<file path="src/rtl/rr_grant_ctrl8_pkg.sv">
// Shared definitions for the eight-way round-robin grant controller and its picker.
package rr_grant_ctrl8_pkg;

  localparam int N            = 8;
  localparam int IDW          = 3;
  localparam int MAX_HOLD_DEF = 16;
  localparam int HOLD_W       = 8;

  typedef enum logic {
    IDLE = 1'b0,
    BUSY = 1'b1
  } state_e;

  function automatic logic [N-1:0] onehot(input logic [IDW-1:0] id);
    logic [N-1:0] oh;
    oh     = '0;
    oh[id] = 1'b1;
    return oh;
  endfunction

endpackage

</file>
<file path="src/rtl/rr_grant_ctrl8_pick8.sv">
// Combinational rotated priority encoder: first set request at or above ptr, wrapping 7->0.
module rr_pick8
  import rr_grant_ctrl8_pkg::*;
(
  input  logic [N-1:0]   req,
  input  logic [IDW-1:0] ptr,
  output logic [IDW-1:0] win_id,
  output logic           any
);

  logic [N-1:0]   rot;
  logic [IDW-1:0] off;

  // Index arithmetic is IDW bits wide, so ptr+i wraps modulo 8 for free.
  always_comb begin
    rot = '0;
    off = '0;
    for (int i = 0; i < N; i++) begin
      rot[i] = req[IDW'(i) + ptr];
    end
    for (int i = N - 1; i >= 0; i--) begin
      if (rot[i]) off = IDW'(i);
    end
    win_id = ptr + off;
    any    = |req;
  end

endmodule

</file>
<file path="src/rtl/rr_grant_ctrl8.sv">
// Round-robin owner controller: grants one of eight requesters and holds it until done, withdrawal or hold limit.
module rr_grant_ctrl8
  import rr_grant_ctrl8_pkg::*;
#(
  parameter int MAX_HOLD = MAX_HOLD_DEF
) (
  input  logic           clk,
  input  logic           rst,
  input  logic [N-1:0]   req,
  input  logic           done,
  output logic [N-1:0]   gnt,
  output logic [IDW-1:0] gnt_id,
  output logic           gnt_valid,
  output logic           idle,
  output logic           timeout
);

  state_e             state_q, state_d;
  logic [IDW-1:0]     ptr_q, ptr_d;
  logic [HOLD_W-1:0]  hold_q, hold_d;
  logic [N-1:0]       gnt_q, gnt_d;
  logic [IDW-1:0]     id_q, id_d;
  logic               valid_q, valid_d;
  logic               timeout_q, timeout_d;

  logic [IDW-1:0]     win_id;
  logic               any;
  logic               at_limit;
  logic               owner_req;

  rr_pick8 u_pick (
    .req    (req),
    .ptr    (ptr_q),
    .win_id (win_id),
    .any    (any)
  );

  assign at_limit  = (hold_q == HOLD_W'(MAX_HOLD - 1));
  assign owner_req = req[id_q];

  always_comb begin
    state_d   = state_q;
    ptr_d     = ptr_q;
    hold_d    = hold_q;
    gnt_d     = gnt_q;
    id_d      = id_q;
    valid_d   = valid_q;
    timeout_d = 1'b0;
    unique case (state_q)
      IDLE: begin
        if (any) begin
          gnt_d   = onehot(win_id);
          id_d    = win_id;
          valid_d = 1'b1;
          hold_d  = '0;
          state_d = BUSY;
        end
      end
      BUSY: begin
        if (done || !owner_req || at_limit) begin
          // timeout flags only releases the hold limit alone forced
          timeout_d = at_limit && !done && owner_req;
          gnt_d     = '0;
          valid_d   = 1'b0;
          hold_d    = '0;
          ptr_d     = id_q + IDW'(1);
          state_d   = IDLE;
        end else begin
          hold_d = hold_q + HOLD_W'(1);
        end
      end
      default: state_d = IDLE;
    endcase
  end

  always_ff @(posedge clk) begin
    if (rst) begin
      state_q   <= IDLE;
      ptr_q     <= '0;
      hold_q    <= '0;
      gnt_q     <= '0;
      id_q      <= '0;
      valid_q   <= 1'b0;
      timeout_q <= 1'b0;
    end else begin
      state_q   <= state_d;
      ptr_q     <= ptr_d;
      hold_q    <= hold_d;
      gnt_q     <= gnt_d;
      id_q      <= id_d;
      valid_q   <= valid_d;
      timeout_q <= timeout_d;
    end
  end

  assign gnt       = gnt_q;
  assign gnt_id    = id_q;
  assign gnt_valid = valid_q;
  assign timeout   = timeout_q;
  assign idle      = ~|req;

endmodule

</file>
<file path="config.mk">
export PLATFORM = ihp-sg13g2
export DESIGN_NAME = rr_grant_ctrl8
export DESIGN_NICKNAME = d
export VERILOG_FILES = /design/src/rtl/rr_grant_ctrl8_pkg.sv /design/src/rtl/rr_grant_ctrl8_pick8.sv /design/src/rtl/rr_grant_ctrl8.sv
export SDC_FILE = /design/constraint.sdc
export NUM_CORES = 1
export LEC_CHECK = 0
export ABC_AREA = 1
export BUFFER_PORTS_ARGS = -buffer_cell sg13g2_buf_2
export CAP_MARGIN = 10
export CELL_PAD_IN_SITES_DETAIL_PLACEMENT = 0
export CELL_PAD_IN_SITES_GLOBAL_PLACEMENT = 1
export CORE_MARGIN = 20
export CORE_UTILIZATION = 45
export DETAILED_ROUTE_END_ITERATION = 7
export PLACE_DENSITY = 0.82
export SLEW_MARGIN = 20
export SYNTH_ARGS = -nofsm -noshare
export SYNTH_HDL_FRONTEND = slang
export SYNTH_HIERARCHICAL = 1
export SYNTH_SLANG_ARGS = --single-unit
export TNS_END_PERCENT = 10
</file>
<file path="constraint.sdc">
create_clock -name clk -period 2.28 [get_ports clk]
set_clock_uncertainty 0.2 [all_clocks]
set_input_delay 0.342 -clock clk [delete_from_list [all_inputs] [get_ports clk]]
set_output_delay 0.342 -clock clk [all_outputs]
set_load 0.01 [all_outputs]
</file>
==> run summary, run 1 <==
CRITICAL PATH
------------------------------------------------------------------------------------------
Max stage delay cell, worst path ............................................ sg13g2_dfrbpq_2
CP dominant cell by count ................................................... sg13g2_nand2_1
Count of cell instances traversed by the critical path ......................           15
Top Family by Delay on Critical Path ........................................ simple AND/OR/NAND/NOR gates
Startpoint type of the worst setup path .....................................         flop
Worst EP arrival ............................................................      1.95 ns
Cells along the critical path ............................................... buf_4 > nand2_1 > nand2_1 > nand2_1 > and3_1 > a21oi_2 > nand2_2 > nand2b_2 > xnor2_1 > nand3_1 > nor2b_1 > inv_1 > nand3_1 > nand2_2 > nor2b_2
Number of cells on the worst reg-to-reg path ................................           15
Largest fanout on the critical path .........................................            8
Setup Crit Path Kind ........................................................   reg -> reg
Largest incremental delay on the critical path ..............................      0.25 ns
Buffering stage count on the worst path with inverters included .............            2
Worst EP required ...........................................................      2.16 ns
Kind of capture point of the worst setup path ...............................         flop

CTS
------------------------------------------------------------------------------------------
Worst-case clock buffer depth ...............................................            2
Latest clock arrival within the worst-skew pair .............................      0.19 ns
TritonCTS sink count ........................................................           25
CTS tree ....................................................................        built
Cell at the root of the clock tree .......................................... sg13g2_buf_4
Clock buffer count from CTS .................................................            5
CTS H-tree depth ............................................................            2
Number of hold buffers added after CTS ......................................            0
Clock edge transition at the registers on the reported setup and hold paths .      0.05 ns

FLOORPLAN
------------------------------------------------------------------------------------------
Vert. Die Dim ...............................................................       131 um
Taps Inserted ...............................................................            0
X dimension of the die ......................................................       131 um
Core box area ............................................................... 0.00793 sq mm
Boundary pin count ..........................................................           25
Overall die area ............................................................ 0.0173 sq mm
Number of core rows .........................................................           23
Initial core utilization ....................................................        47.4%

POWER AND IR DROP
------------------------------------------------------------------------------------------
Sequential share of power ...................................................        43.8%
Switching power as a share of total power ...................................        35.4%
Power density over the cells ................................................  406 mW/mm^2
Peak supply drop ............................................................     10700 uV
Combinational share of power ................................................        45.2%
Part of the total power dissipated in the clock network .....................        11.0%
Leak ........................................................................       241 nW
Internal power of the cells .................................................      1.08 mW
Net switching power figure ..................................................     0.595 mW

MIN PATH
------------------------------------------------------------------------------------------
Number of cells on the worst hold path ......................................            2
Worst min-delay path category ...............................................    in -> reg

SYNTHESIS
------------------------------------------------------------------------------------------
Syn_area_per_cell ...........................................................   12.4 sq um
Top FF cell, synth .......................................................... sg13g2_dfrbpq_1
Area contributors post-synth ................................................ sg13g2_dfrbpq_1 (33%), sg13g2_nand2_1 (13%), sg13g2_nand3_1 (10%)
Seq/Total Area, Yosys .......................................................        32.6%
Post-synthesis cell type with the largest combined area ..................... sg13g2_dfrbpq_1
Number of cells produced by synthesis .......................................          304
Count leader, synth ......................................................... sg13g2_nand2_1
Dominant combinational cell family by area after synthesis .................. simple AND/OR/NAND/NOR gates
Count of unique library cells instantiated by Yosys .........................           31
Synthesis warning total .....................................................            4
Xor/xnor share of the synthesized area ......................................        4.63%
Compound-Gate Fraction of Synth Area ........................................        5.94%
Simple-gate portion of the synthesized area .................................        44.8%
Fraction of synthesized area in multiplexers ................................           0%
Synthesized cell area ....................................................... 0.00376 sq mm
#FFs+latches synth ..........................................................           25
Fraction of synthesized cell area taken by the top area cell type ...........        32.6%
Post-synth top cells ........................................................ sg13g2_nand2_1 (68), sg13g2_nand3_1 (43), sg13g2_inv_1 (41)

STA
------------------------------------------------------------------------------------------
Sum of negative setup slack .................................................         0 ns
Number of max-fanout violations in the final report .........................            0
Fin crit period .............................................................      2.07 ns
Total count of max-transition violations in the final report ................            0
Hold violation total from the final report ..................................            0
Slack of the critical path ..................................................     0.209 ns
Fin crit share ..............................................................        90.8%
Slew at the pin closest to its max-slew limit ...............................     0.287 ns
Relative slew slack .........................................................        88.6%
Fmax ........................................................................    0.483 GHz
Unrepaired setup endpoints after global routing .............................        false
Hold WS .....................................................................    0.0882 ns
Final count of negative-setup-slack endpoints ...............................            0

CELLS AND AREA
------------------------------------------------------------------------------------------
Number of antenna repair diodes .............................................            0
Net count reported at finish ................................................          371
Post-layout util ............................................................        52.1%
Proportion of layout cells with a drive suffix above 1 ......................        19.4%
Synthesis-to-layout area growth .............................................        9.89%

JOB
------------------------------------------------------------------------------------------
Maxcap violations ...........................................................            0

GLOBAL ROUTE
------------------------------------------------------------------------------------------
Initial antenna violation count .............................................            0
Total Routing Usage GR ......................................................        5.49%
Pin count of the biggest net entering global routing ........................            9
Global-route wire length before repair ......................................     10900 um
Total global routing overflow ...............................................            0
Number of global-route vias before repair ...................................         1938

DETAILED ROUTING
------------------------------------------------------------------------------------------
Initial detailed-routing violation count ....................................           74
Average wire per standard cell ..............................................      18.6 um
Drt first pass iters ........................................................            4
Antenna Violating Nets Remaining ............................................            0
Vias per inst ...............................................................         5.19
Via count ...................................................................         1873
DRC viols ...................................................................            0
Detailed-route wire length ..................................................      6730 um

PLACED DESIGN
------------------------------------------------------------------------------------------
HPWL after DPL ..............................................................      5500 um
GP Congestion ...............................................................        0.496
Worst setup slack after placement ...........................................    0.0462 ns
Number of input and output port buffers inserted ............................           24

RUN STATUS
------------------------------------------------------------------------------------------
Run status .................................................................. finished clean

==> path summary, 6_finish.rpt <==
path / start / endpoint / slack, ns
max: ptr_q[0] / gnt[4] / 0.21
min: rst / hold_q[6] / 0.09
max reg2reg: ptr_q[0] / gnt[4] / 0.21
min reg2reg: gnt_valid / gnt_valid / 0.11
==> cell usage in the layout, fill, tap and decap left out, types with 3 or more instances in the layout <==
master / Yosys / layout
sg13g2_nand2b_1: 5 / 5
sg13g2_and2_1: 4 / 4
sg13g2_nand2_2: 16 / 17
sg13g2_nand2_1: 68 / 67
sg13g2_dfrbpq_1: 25 / 24
sg13g2_inv_2: 2 / 3
sg13g2_nor2_1: 16 / 16
sg13g2_nand3_1: 43 / 43
sg13g2_nor3_1: 9 / 9
sg13g2_nor2b_1: 6 / 6
sg13g2_nor4_1: 6 / 6
sg13g2_xnor2_1: 10 / 10
sg13g2_buf_1: 3 / 8
sg13g2_nor2_2: 6 / 6
sg13g2_a21oi_1: 10 / 10
sg13g2_nor2b_2: 6 / 6
sg13g2_inv_1: 41 / 43
sg13g2_buf_4: 1 / 6
sg13g2_buf_2: 0 / 25
sg13g2_tiehi: 1 / 25
sg13g2_o21ai_1: 7 / 7
sg13g2_a21oi_2: 3 / 3
==> layer usage <==
metal	wire length, um	GRT usage (%)	vias to the layer above
Metal2	3710	13.6	791
Metal5	0	0	-
Metal1	-	-	1068
Metal4	52	0	0
Metal3	2960	8.90	14
==> power by group through the flow <==
stage          sequential, mW  clock (mW)  combinational, mW
6_report                0.736       0.185              0.758
5_1_grt                 0.743       0.211              0.852
4_1_cts                 0.735       0.192              0.756
3_5_place_dp            0.745           0              0.753
3_3_place_gp            0.742           0              0.743
2_1_floorplan           0.739           0              0.628
==> cells by family (layout without fill, tap and decap cells) <==
logic type / after synthesis / count (layout)
compound gates: 22 / 22
simple gates: 191 / 191
xor+xnor: 12 / 12
other cells: 1 / 25
flops: 25 / 25
buf+inv: 53 / 86
==> flip-flops by register name (all words and copies together) (netlist names) <==
signal,cells
gnt_id,3
timeout,1
ptr_q,3
gnt,8
hold_q,8
state_q,1
gnt_valid,1
==> per-stage QoR <==
step           cell area, sq um  total power [mW]  instances
2_1_floorplan              3930              1.37        328
3_3_place_gp               4030              1.49        353
3_5_place_dp               4030              1.50        353
4_1_cts                    4120              1.68        361
5_1_grt                    4130              1.80        361
6_report                   4130              1.68        361
==> area by class of cell <==
| cell class | count | area, sq um |
|---|---|---|
| Clock inverter | 3 | 16.3 |
| Multi-Input combinational cell | 225 | 2080 |
| Inverter | 44 | 250 |
| Tie cell | 25 | 181 |
| Timing Repair Buffer | 34 | 299 |
| Clock buffer | 5 | 72.6 |
| Sequential cell | 25 | 1230 |
| Fill cell | 524 | 3800 |
==> repair_timing <==
action	CTS	global route
setup buffers	0	0
endpoints found under the setup margin	0	10
endpoints found under the hold margin	0	0
gates resized for setup	0	6
Power figures use the tool's default switching activity.
==> run 2, diff against run 1 <==
--- a/config.mk
+++ b/config.mk
@@ -5,15 +5,14 @@
 export SDC_FILE = /design/constraint.sdc
 export NUM_CORES = 1
 export LEC_CHECK = 0
-export ABC_AREA = 1
 export BUFFER_PORTS_ARGS = -buffer_cell sg13g2_buf_2
 export CAP_MARGIN = 10
 export CELL_PAD_IN_SITES_DETAIL_PLACEMENT = 0
 export CELL_PAD_IN_SITES_GLOBAL_PLACEMENT = 1
 export CORE_MARGIN = 20
-export CORE_UTILIZATION = 45
+export CORE_UTILIZATION = 48
 export DETAILED_ROUTE_END_ITERATION = 7
-export PLACE_DENSITY = 0.82
+export PLACE_DENSITY = 0.83
 export SLEW_MARGIN = 20
 export SYNTH_ARGS = -nofsm -noshare
 export SYNTH_HDL_FRONTEND = slang
==> run 2 against run 1 <==
Net effect:
- worst hold slack improved by 0.0078 ns
- synthesized cell count down 21%
- highest routed layer is now Metal5
- total power down 28%
- non-clock buffer count up 19
==> run summary, run 2 <==
CTS
------------------------------------------------------------------------------------------
Clock edge transition at the registers on the reported setup and hold paths .      0.05 ns
CTS tree ....................................................................        built
TritonCTS sink count ........................................................           25
Worst-case clock buffer depth ...............................................            2
Clock buffer count from CTS .................................................            5
CTS H-tree depth ............................................................            2
Cell at the root of the clock tree .......................................... sg13g2_buf_4
Latest clock arrival within the worst-skew pair .............................      0.19 ns

STA
------------------------------------------------------------------------------------------
Fmax ........................................................................    0.447 GHz
Hold violation total from the final report ..................................            0
Fin crit period .............................................................      2.24 ns
Fin crit share ..............................................................        98.2%
Unrepaired setup endpoints after global routing .............................         true
Number of max-fanout violations in the final report .........................            0
Hold WS .....................................................................    0.0961 ns
Slack of the critical path ..................................................    0.0414 ns
Total count of max-transition violations in the final report ................            0
Relative slew slack .........................................................        88.5%
Slew at the pin closest to its max-slew limit ...............................     0.287 ns
Final count of negative-setup-slack endpoints ...............................            0

CELLS AND AREA
------------------------------------------------------------------------------------------
Synthesis-to-layout area growth .............................................        15.0%
Number of non-filler instances in the completed layout ......................          314
Number of antenna repair diodes .............................................            0
Net count reported at finish ................................................          324
Most used cells in the layout excluding fill and tap cells .................. sg13g2_buf_2 (27), sg13g2_tiehi (25), sg13g2_nor2_1 (24), sg13g2_dfrbpq_1 (24), sg13g2_buf_1 (24)
Finished layout cell area ................................................... 0.00432 sq mm
Leading cell type in the layout, fill and taps excluded ..................... sg13g2_buf_2
Proportion of layout cells with a drive suffix above 1 ......................        19.4%

CRITICAL PATH
------------------------------------------------------------------------------------------
Largest incremental delay on the critical path ..............................      0.22 ns
Largest fanout on the critical path .........................................            8
Worst EP arrival ............................................................      2.11 ns
Startpoint type of the worst setup path .....................................         flop
Worst EP required ...........................................................      2.15 ns
Cells along the critical path ............................................... buf_8 > mux2_2 > mux4_1 > nor2b_2 > nor4_2 > o21ai_1 > nand3b_1 > buf_1 > xnor2_1 > nand2b_1 > nor3_2 > or2_1 > a21oi_1 > nor2_1
Kind of capture point of the worst setup path ...............................         flop
Max stage delay cell, worst path ............................................ sg13g2_mux4_1
Setup Crit Path Kind ........................................................   reg -> reg

POWER AND IR DROP
------------------------------------------------------------------------------------------
Sequential share of power ...................................................        52.8%
Net switching power figure ..................................................     0.316 mW
Post-layout total power .....................................................      1.22 mW
Switching power as a share of total power ...................................        26.0%
Power density over the cells ................................................  282 mW/mm^2
Internal power of the cells .................................................     0.900 mW
Peak supply drop ............................................................      2340 uV
Combinational share of power ................................................        32.2%
Leak ........................................................................       202 nW
Part of the total power dissipated in the clock network .....................        15.1%

DETAILED ROUTING
------------------------------------------------------------------------------------------
DRC viols ...................................................................            0
Average wire per standard cell ..............................................      21.7 um
Detailed-route wire length ..................................................      6830 um
Via count ...................................................................         1819
Initial detailed-routing violation count ....................................           99
Vias per inst ...............................................................         5.79
Antenna Violating Nets Remaining ............................................            0
Drt first pass iters ........................................................            4

SYNTHESIS
------------------------------------------------------------------------------------------
Synthesized cell area ....................................................... 0.00375 sq mm
Simple-gate portion of the synthesized area .................................        30.4%
Dominant combinational cell family by area after synthesis .................. simple AND/OR/NAND/NOR gates
Post-synthesis cell type with the largest combined area ..................... sg13g2_dfrbpq_1
Count of unique library cells instantiated by Yosys .........................           36
Number of cells produced by synthesis .......................................          240
#FFs+latches synth ..........................................................           25
Post-synth top cells ........................................................ sg13g2_dfrbpq_1 (25), sg13g2_nor2_1 (25), sg13g2_o21ai_1 (21)
Compound-Gate Fraction of Synth Area ........................................        10.4%
Fraction of synthesized cell area taken by the top area cell type ...........        32.6%
Xor/xnor share of the synthesized area ......................................        3.48%
Syn_area_per_cell ...........................................................   15.6 sq um
Seq/Total Area, Yosys .......................................................        32.6%
Synthesis warning total .....................................................            4
Area contributors post-synth ................................................ sg13g2_dfrbpq_1 (33%), sg13g2_mux4_1 (8.1%), sg13g2_o21ai_1 (5.1%)
Top FF cell, synth .......................................................... sg13g2_dfrbpq_1
Fraction of synthesized area in multiplexers ................................        16.3%

GLOBAL ROUTE
------------------------------------------------------------------------------------------
Global-route wire length before repair ......................................     11000 um
Initial antenna violation count .............................................            0
Metal4 usage in global routing ..............................................           0%
Total global routing overflow ...............................................            0
Pin count of the biggest net entering global routing ........................            9
Number of global-route vias before repair ...................................         1831
Metal2 track utilization from global routing ................................        15.3%
Layer with the highest usage ................................................       Metal2
Metal3 global-route usage ...................................................        8.54%
Total Routing Usage GR ......................................................        5.75%

PLACED DESIGN
------------------------------------------------------------------------------------------
GP Congestion ...............................................................        0.459
Placed Cells incl. Taps .....................................................          300
Number of input and output port buffers inserted ............................           24
Dpl cell area ............................................................... 0.00413 sq mm
Worst setup slack after placement ...........................................   -0.0508 ns
HPWL after DPL ..............................................................      5270 um

JOB
------------------------------------------------------------------------------------------
Maxcap violations ...........................................................            0

FLOORPLAN
------------------------------------------------------------------------------------------
Number of core rows .........................................................           22
Vert. Die Dim ...............................................................       128 um
Boundary pin count ..........................................................           25
Initial core utilization ....................................................        51.4%
Taps Inserted ...............................................................            0
Core box area ............................................................... 0.00730 sq mm
X dimension of the die ......................................................       128 um
Overall die area ............................................................ 0.0165 sq mm

RUN STATUS
------------------------------------------------------------------------------------------
Run status .................................................................. finished clean

MIN PATH
------------------------------------------------------------------------------------------
Worst min-delay path category ...............................................    in -> reg

## run 2: path summary, 6_finish.rpt
kind	startpoint	to	slack, ns	depth (start not counted)
max	ptr_q[0]	gnt[2]	0.04	14
min	rst	state_q	0.1	2
max reg2reg	ptr_q[0]	gnt[2]	0.04	14
min reg2reg	gnt_valid	gnt_valid	0.11	2
## run 2: what timing repair did
action                     4_1_cts  5_1_grt
pin swaps                        1        9
hold buffers                     0        0
gates resized for setup          1       11
setup buffers                    1        5
setup endpoints to repair        2        8
## run 2: cells by family (layout without fill, tap and decap cells)
| group | count (synthesis) | count (layout) |
|---|---|---|
| AOI/OAI and AO/OA | 42 | 42 |
| DFF | 25 | 25 |
| xor gates and xnor gates | 9 | 9 |
| and+or+nand+nor | 120 | 120 |
| muxes | 24 | 24 |
| buffers and inverters | 19 | 69 |
| other | 1 | 25 |
## run 2: power groups by stage
stage,Clock (mW),Combinational [mW],Sequential (mW)
CTS,0.191,0.362,0.641
detailed placement,0,0.357,0.650
global placement,0,0.356,0.650
finish,0.183,0.392,0.642
floorplan,0,0.285,0.647
global route,0.207,0.432,0.644
## run 2: routing by layer
metal	part of all wire (%)	wire length (um)	up-vias
Metal2	59	4060	796
Metal3	40	2730	16
Metal1	-	-	1005
Metal5	0.073	5	-
Metal4	0.51	35	2
## run 2: cell type report
cell class / count / area, sq um
clock buffers: 5 / 72.6
clock inverters: 3 / 16.3
fillers: 423 / 2990
inverters: 8 / 49.0
multi-input cells: 195 / 2320
flip-flops and latches: 25 / 1230
tie cells: 25 / 181
repair buffers: 53 / 457
## run 2: worst max-delay path: cells and delay by family, from the launching register on
family	cells	cell delay [ns]
and+or+nand+nor	7	0.77
muxes	2	0.41
DFF	1	0.21
AOI/OAI and AO/OA	2	0.17
xor gates and xnor gates	1	0.17
buffers and inverters	2	0.17
## run 2: stage by stage
step	TNS, ns	util (%)
after floorplan	0	-
after global placement	-0.0412	56.6
after detailed placement	-0.0945	56.6
after CTS	0	58.0
after global routing	-0.497	59.1
final	0	59.1
==> run 3, diff against run 2 <==
--- a/config.mk
+++ b/config.mk
@@ -9,11 +9,11 @@
 export CAP_MARGIN = 10
 export CELL_PAD_IN_SITES_DETAIL_PLACEMENT = 0
 export CELL_PAD_IN_SITES_GLOBAL_PLACEMENT = 1
+export CORE_ASPECT_RATIO = 1.25
 export CORE_MARGIN = 20
 export CORE_UTILIZATION = 48
 export DETAILED_ROUTE_END_ITERATION = 7
 export PLACE_DENSITY = 0.83
-export SLEW_MARGIN = 20
 export SYNTH_ARGS = -nofsm -noshare
 export SYNTH_HDL_FRONTEND = slang
 export SYNTH_HIERARCHICAL = 1
==> run 3 against run 2 <==
Net effect:
- core utilization increased by 1.8 points
- total power is 2.7% higher
- global-route usage rose by 0.24 points
- combinational power is 8.2% higher
- largest cell class unchanged
- sequential share of layout area fell by 1.3 points
- fmax is 1.2% higher
- register-to-register slack better by 0.03 ns
- count of clock-buffer cells in the layout is the same
- clock power about the same
- flip-flop and latch count did not move
- critical path type unchanged
- via count increased by 9.1%
==> run summary, run 3 (synthesis results as in run 2) <==
CRITICAL PATH
------------------------------------------------------------------------------------------
Setup slack on the worst flop-to-flop path ..................................      0.07 ns
Worst EP arrival ............................................................      2.10 ns
Cells along the critical path ............................................... buf_1 > mux2_2 > buf_1 > mux4_1 > o21ai_1 > nand3b_1 > o21ai_1 > xnor2_1 > buf_2 > buf_8 > nor3_2 > or2_1 > a21oi_1 > nor2_1
Largest fanout on the critical path .........................................            4
Origin of the critical flop-to-flop path ....................................     ptr_q[0]
Worst EP required ...........................................................      2.17 ns
Largest incremental delay on the critical path ..............................      0.25 ns
Startpoint type of the worst setup path .....................................         flop
Setup Crit Path Kind ........................................................   reg -> reg
Max stage delay cell, worst path ............................................ sg13g2_mux4_1
Number of cells on the worst reg-to-reg path ................................           14
Endpoint of the worst-slack reg-to-reg timing path ..........................       gnt[1]
Kind of capture point of the worst setup path ...............................         flop

DETAILED ROUTING
------------------------------------------------------------------------------------------
Average wire per standard cell ..............................................      21.8 um
DRC viols ...................................................................            0
Initial detailed-routing violation count ....................................          122
WL Metal3 ...................................................................      2780 um
Antenna Violating Nets Remaining ............................................            0
Vias per inst ...............................................................         5.89
Amount of wire on Metal4 after detailed routing .............................       236 um
Metal2 Wirelength ...........................................................      4340 um
Via count ...................................................................         1984
Drt first pass iters ........................................................            4
Detailed-route wire length ..................................................      7360 um

CTS
------------------------------------------------------------------------------------------
Number of hold buffers added after CTS ......................................            0
Worst-case clock buffer depth ...............................................            2
CTS H-tree depth ............................................................            2
TritonCTS sink count ........................................................           25
Clock edge transition at the registers on the reported setup and hold paths .      0.05 ns
Latest clock arrival within the worst-skew pair .............................      0.19 ns
CTS tree ....................................................................        built
Clock buffer count from CTS .................................................            5
Cell at the root of the clock tree .......................................... sg13g2_buf_4

CELLS AND AREA
------------------------------------------------------------------------------------------
Leading cell type in the layout, fill and taps excluded ..................... sg13g2_buf_1
Finished layout cell area ................................................... 0.00453 sq mm
Net count reported at finish ................................................          347
Footprint of the multi-input gates .......................................... 0.00233 sq mm
Proportion of layout cells with a drive suffix above 1 ......................        20.5%
Synthesis-to-layout area growth .............................................        20.8%
FILL cells ..................................................................          432
Number of antenna repair diodes .............................................            0
Most used cells in the layout excluding fill and tap cells .................. sg13g2_buf_1 (44), sg13g2_buf_2 (29), sg13g2_tiehi (25)
Flip-flop and latch area .................................................... 0.00123 sq mm
Number of non-filler instances in the completed layout ......................          337

POWER AND IR DROP
------------------------------------------------------------------------------------------
Leak ........................................................................       196 nW
Sequential share of power ...................................................        51.4%
Net switching power figure ..................................................     0.328 mW
Part of the total power dissipated in the clock network .....................        14.7%
Switching power as a share of total power ...................................        26.3%
Combinational share of power ................................................        33.9%
Internal power of the cells .................................................     0.921 mW
Peak supply drop ............................................................      2240 uV
Power density over the cells ................................................  276 mW/mm^2

FLOORPLAN
------------------------------------------------------------------------------------------
Boundary pin count ..........................................................           25
Initial core utilization ....................................................        50.5%
Taps Inserted ...............................................................            0
Core box area ............................................................... 0.00744 sq mm
X dimension of the die ......................................................       119 um
Number of core rows .........................................................           25
Vert. Die Dim ...............................................................       139 um
Overall die area ............................................................ 0.0165 sq mm

STA
------------------------------------------------------------------------------------------
Number of max-fanout violations in the final report .........................            0
Total count of max-transition violations in the final report ................            0
Relative slew slack .........................................................        87.0%
Fmax ........................................................................    0.452 GHz
Unrepaired setup endpoints after global routing .............................         true
Fin crit share ..............................................................        97.0%
Hold violation total from the final report ..................................            0
Fin crit period .............................................................      2.21 ns
Final count of negative-setup-slack endpoints ...............................            0
Slew at the pin closest to its max-slew limit ...............................     0.327 ns

GLOBAL ROUTE
------------------------------------------------------------------------------------------
Global-route wire length before repair ......................................     11300 um
Pin count of the biggest net entering global routing ........................            9
Total Routing Usage GR ......................................................        5.99%
Number of global-route vias before repair ...................................         1890
Total global routing overflow ...............................................            0
Initial antenna violation count .............................................            0

RUN STATUS
------------------------------------------------------------------------------------------
Run status .................................................................. finished clean

JOB
------------------------------------------------------------------------------------------
Maxcap violations ...........................................................            0

PLACED DESIGN
------------------------------------------------------------------------------------------
Dpl cell area ............................................................... 0.00431 sq mm
Number of input and output port buffers inserted ............................           24
GP Congestion ...............................................................        0.500
HPWL after DPL ..............................................................      5760 um
Placed Cells incl. Taps .....................................................          324

MIN PATH
------------------------------------------------------------------------------------------
Worst Hold Endpoint .........................................................    gnt_valid
Launch point of the worst hold path .........................................    gnt_valid
Worst min-delay path category ...............................................   reg -> reg
Number of cells on the worst hold path ......................................            2

-- run 3: changes by cell type in the layout (fill, tap and decap cells not counted), moves of 2 or more --
| cell | before | now |
|---|---|---|
| sg13g2_nor2_1 | 24 | 22 |
| sg13g2_buf_2 | 27 | 29 |
| sg13g2_nor2_2 | 1 | 3 |
| sg13g2_buf_8 | 1 | 3 |
| sg13g2_buf_1 | 24 | 44 |
-- run 3: timing repair --
item	in CTS	in global routing
endpoints found under the setup margin	3	8
setup buffers	1	4
gates resized for setup	2	17
pin swaps	1	14
-- run 3: cell type report --
cell class	count	share of cell area, %
sequential	25	27.1
tie	25	4.00
clock inverter	3	0.360
clock buffer	5	1.60
inverter	8	1.08
multi-input combinational	195	51.5
timing repair buffer	76	14.4
-- run 3: metal layers --
layer / GRT usage [%] / part of all wire (%)
Metal5: 0 / 0
Metal4: 0 / 3.2
Metal3: 7.98 / 38
Metal2: 17.1 / 59
-- run 3: power groups by stage --
stage	clock network [mW]	registers, mW	logic [mW]
2_1_floorplan	0	0.647	0.285
3_3_place_gp	0	0.650	0.368
3_5_place_dp	0	0.650	0.372
4_1_cts	0.193	0.642	0.380
5_1_grt	0.210	0.643	0.458
6_report	0.184	0.642	0.424
-- run 3: through the flow --
stage	worst slack, ns	TNS, ns	power [mW]	hold slack (ns)	util [%]
3_5_place_dp	-0.108	-0.237	1.02	0.0968	57.9
5_1_grt	-0.0645	-0.379	1.31	0.145	61.0
2_1_floorplan	0.148	0	0.932	0.0973	-
3_3_place_gp	-0.0863	-0.165	1.02	0.0870	57.9
6_report	0.0678	0	1.25	0.116	61.0
4_1_cts	0.0371	0	1.21	0.112	59.3
-- run 3: worst max path at each step --
stage,depth (start not counted),slack (ns),end,start
CTS,14,0.04,gnt[3],ptr_q[0]
detailed placement,14,-0.11,gnt[0],req[0]
global route,14,-0.06,gnt[1],ptr_q[0]
floorplan,14,0.15,gnt[4],ptr_q[0]
finish,14,0.07,gnt[1],ptr_q[0]
global placement,14,-0.09,gnt[0],req[0]
-- run 3: worst max-delay path, delay by kind of cell (launching register included) --
kind / cells / cell delay (ns)
compound gates: 3 / 0.34
xor+xnor: 1 / 0.17
buf+inv: 4 / 0.40
flops: 1 / 0.22
mux: 2 / 0.44
simple gates: 4 / 0.34
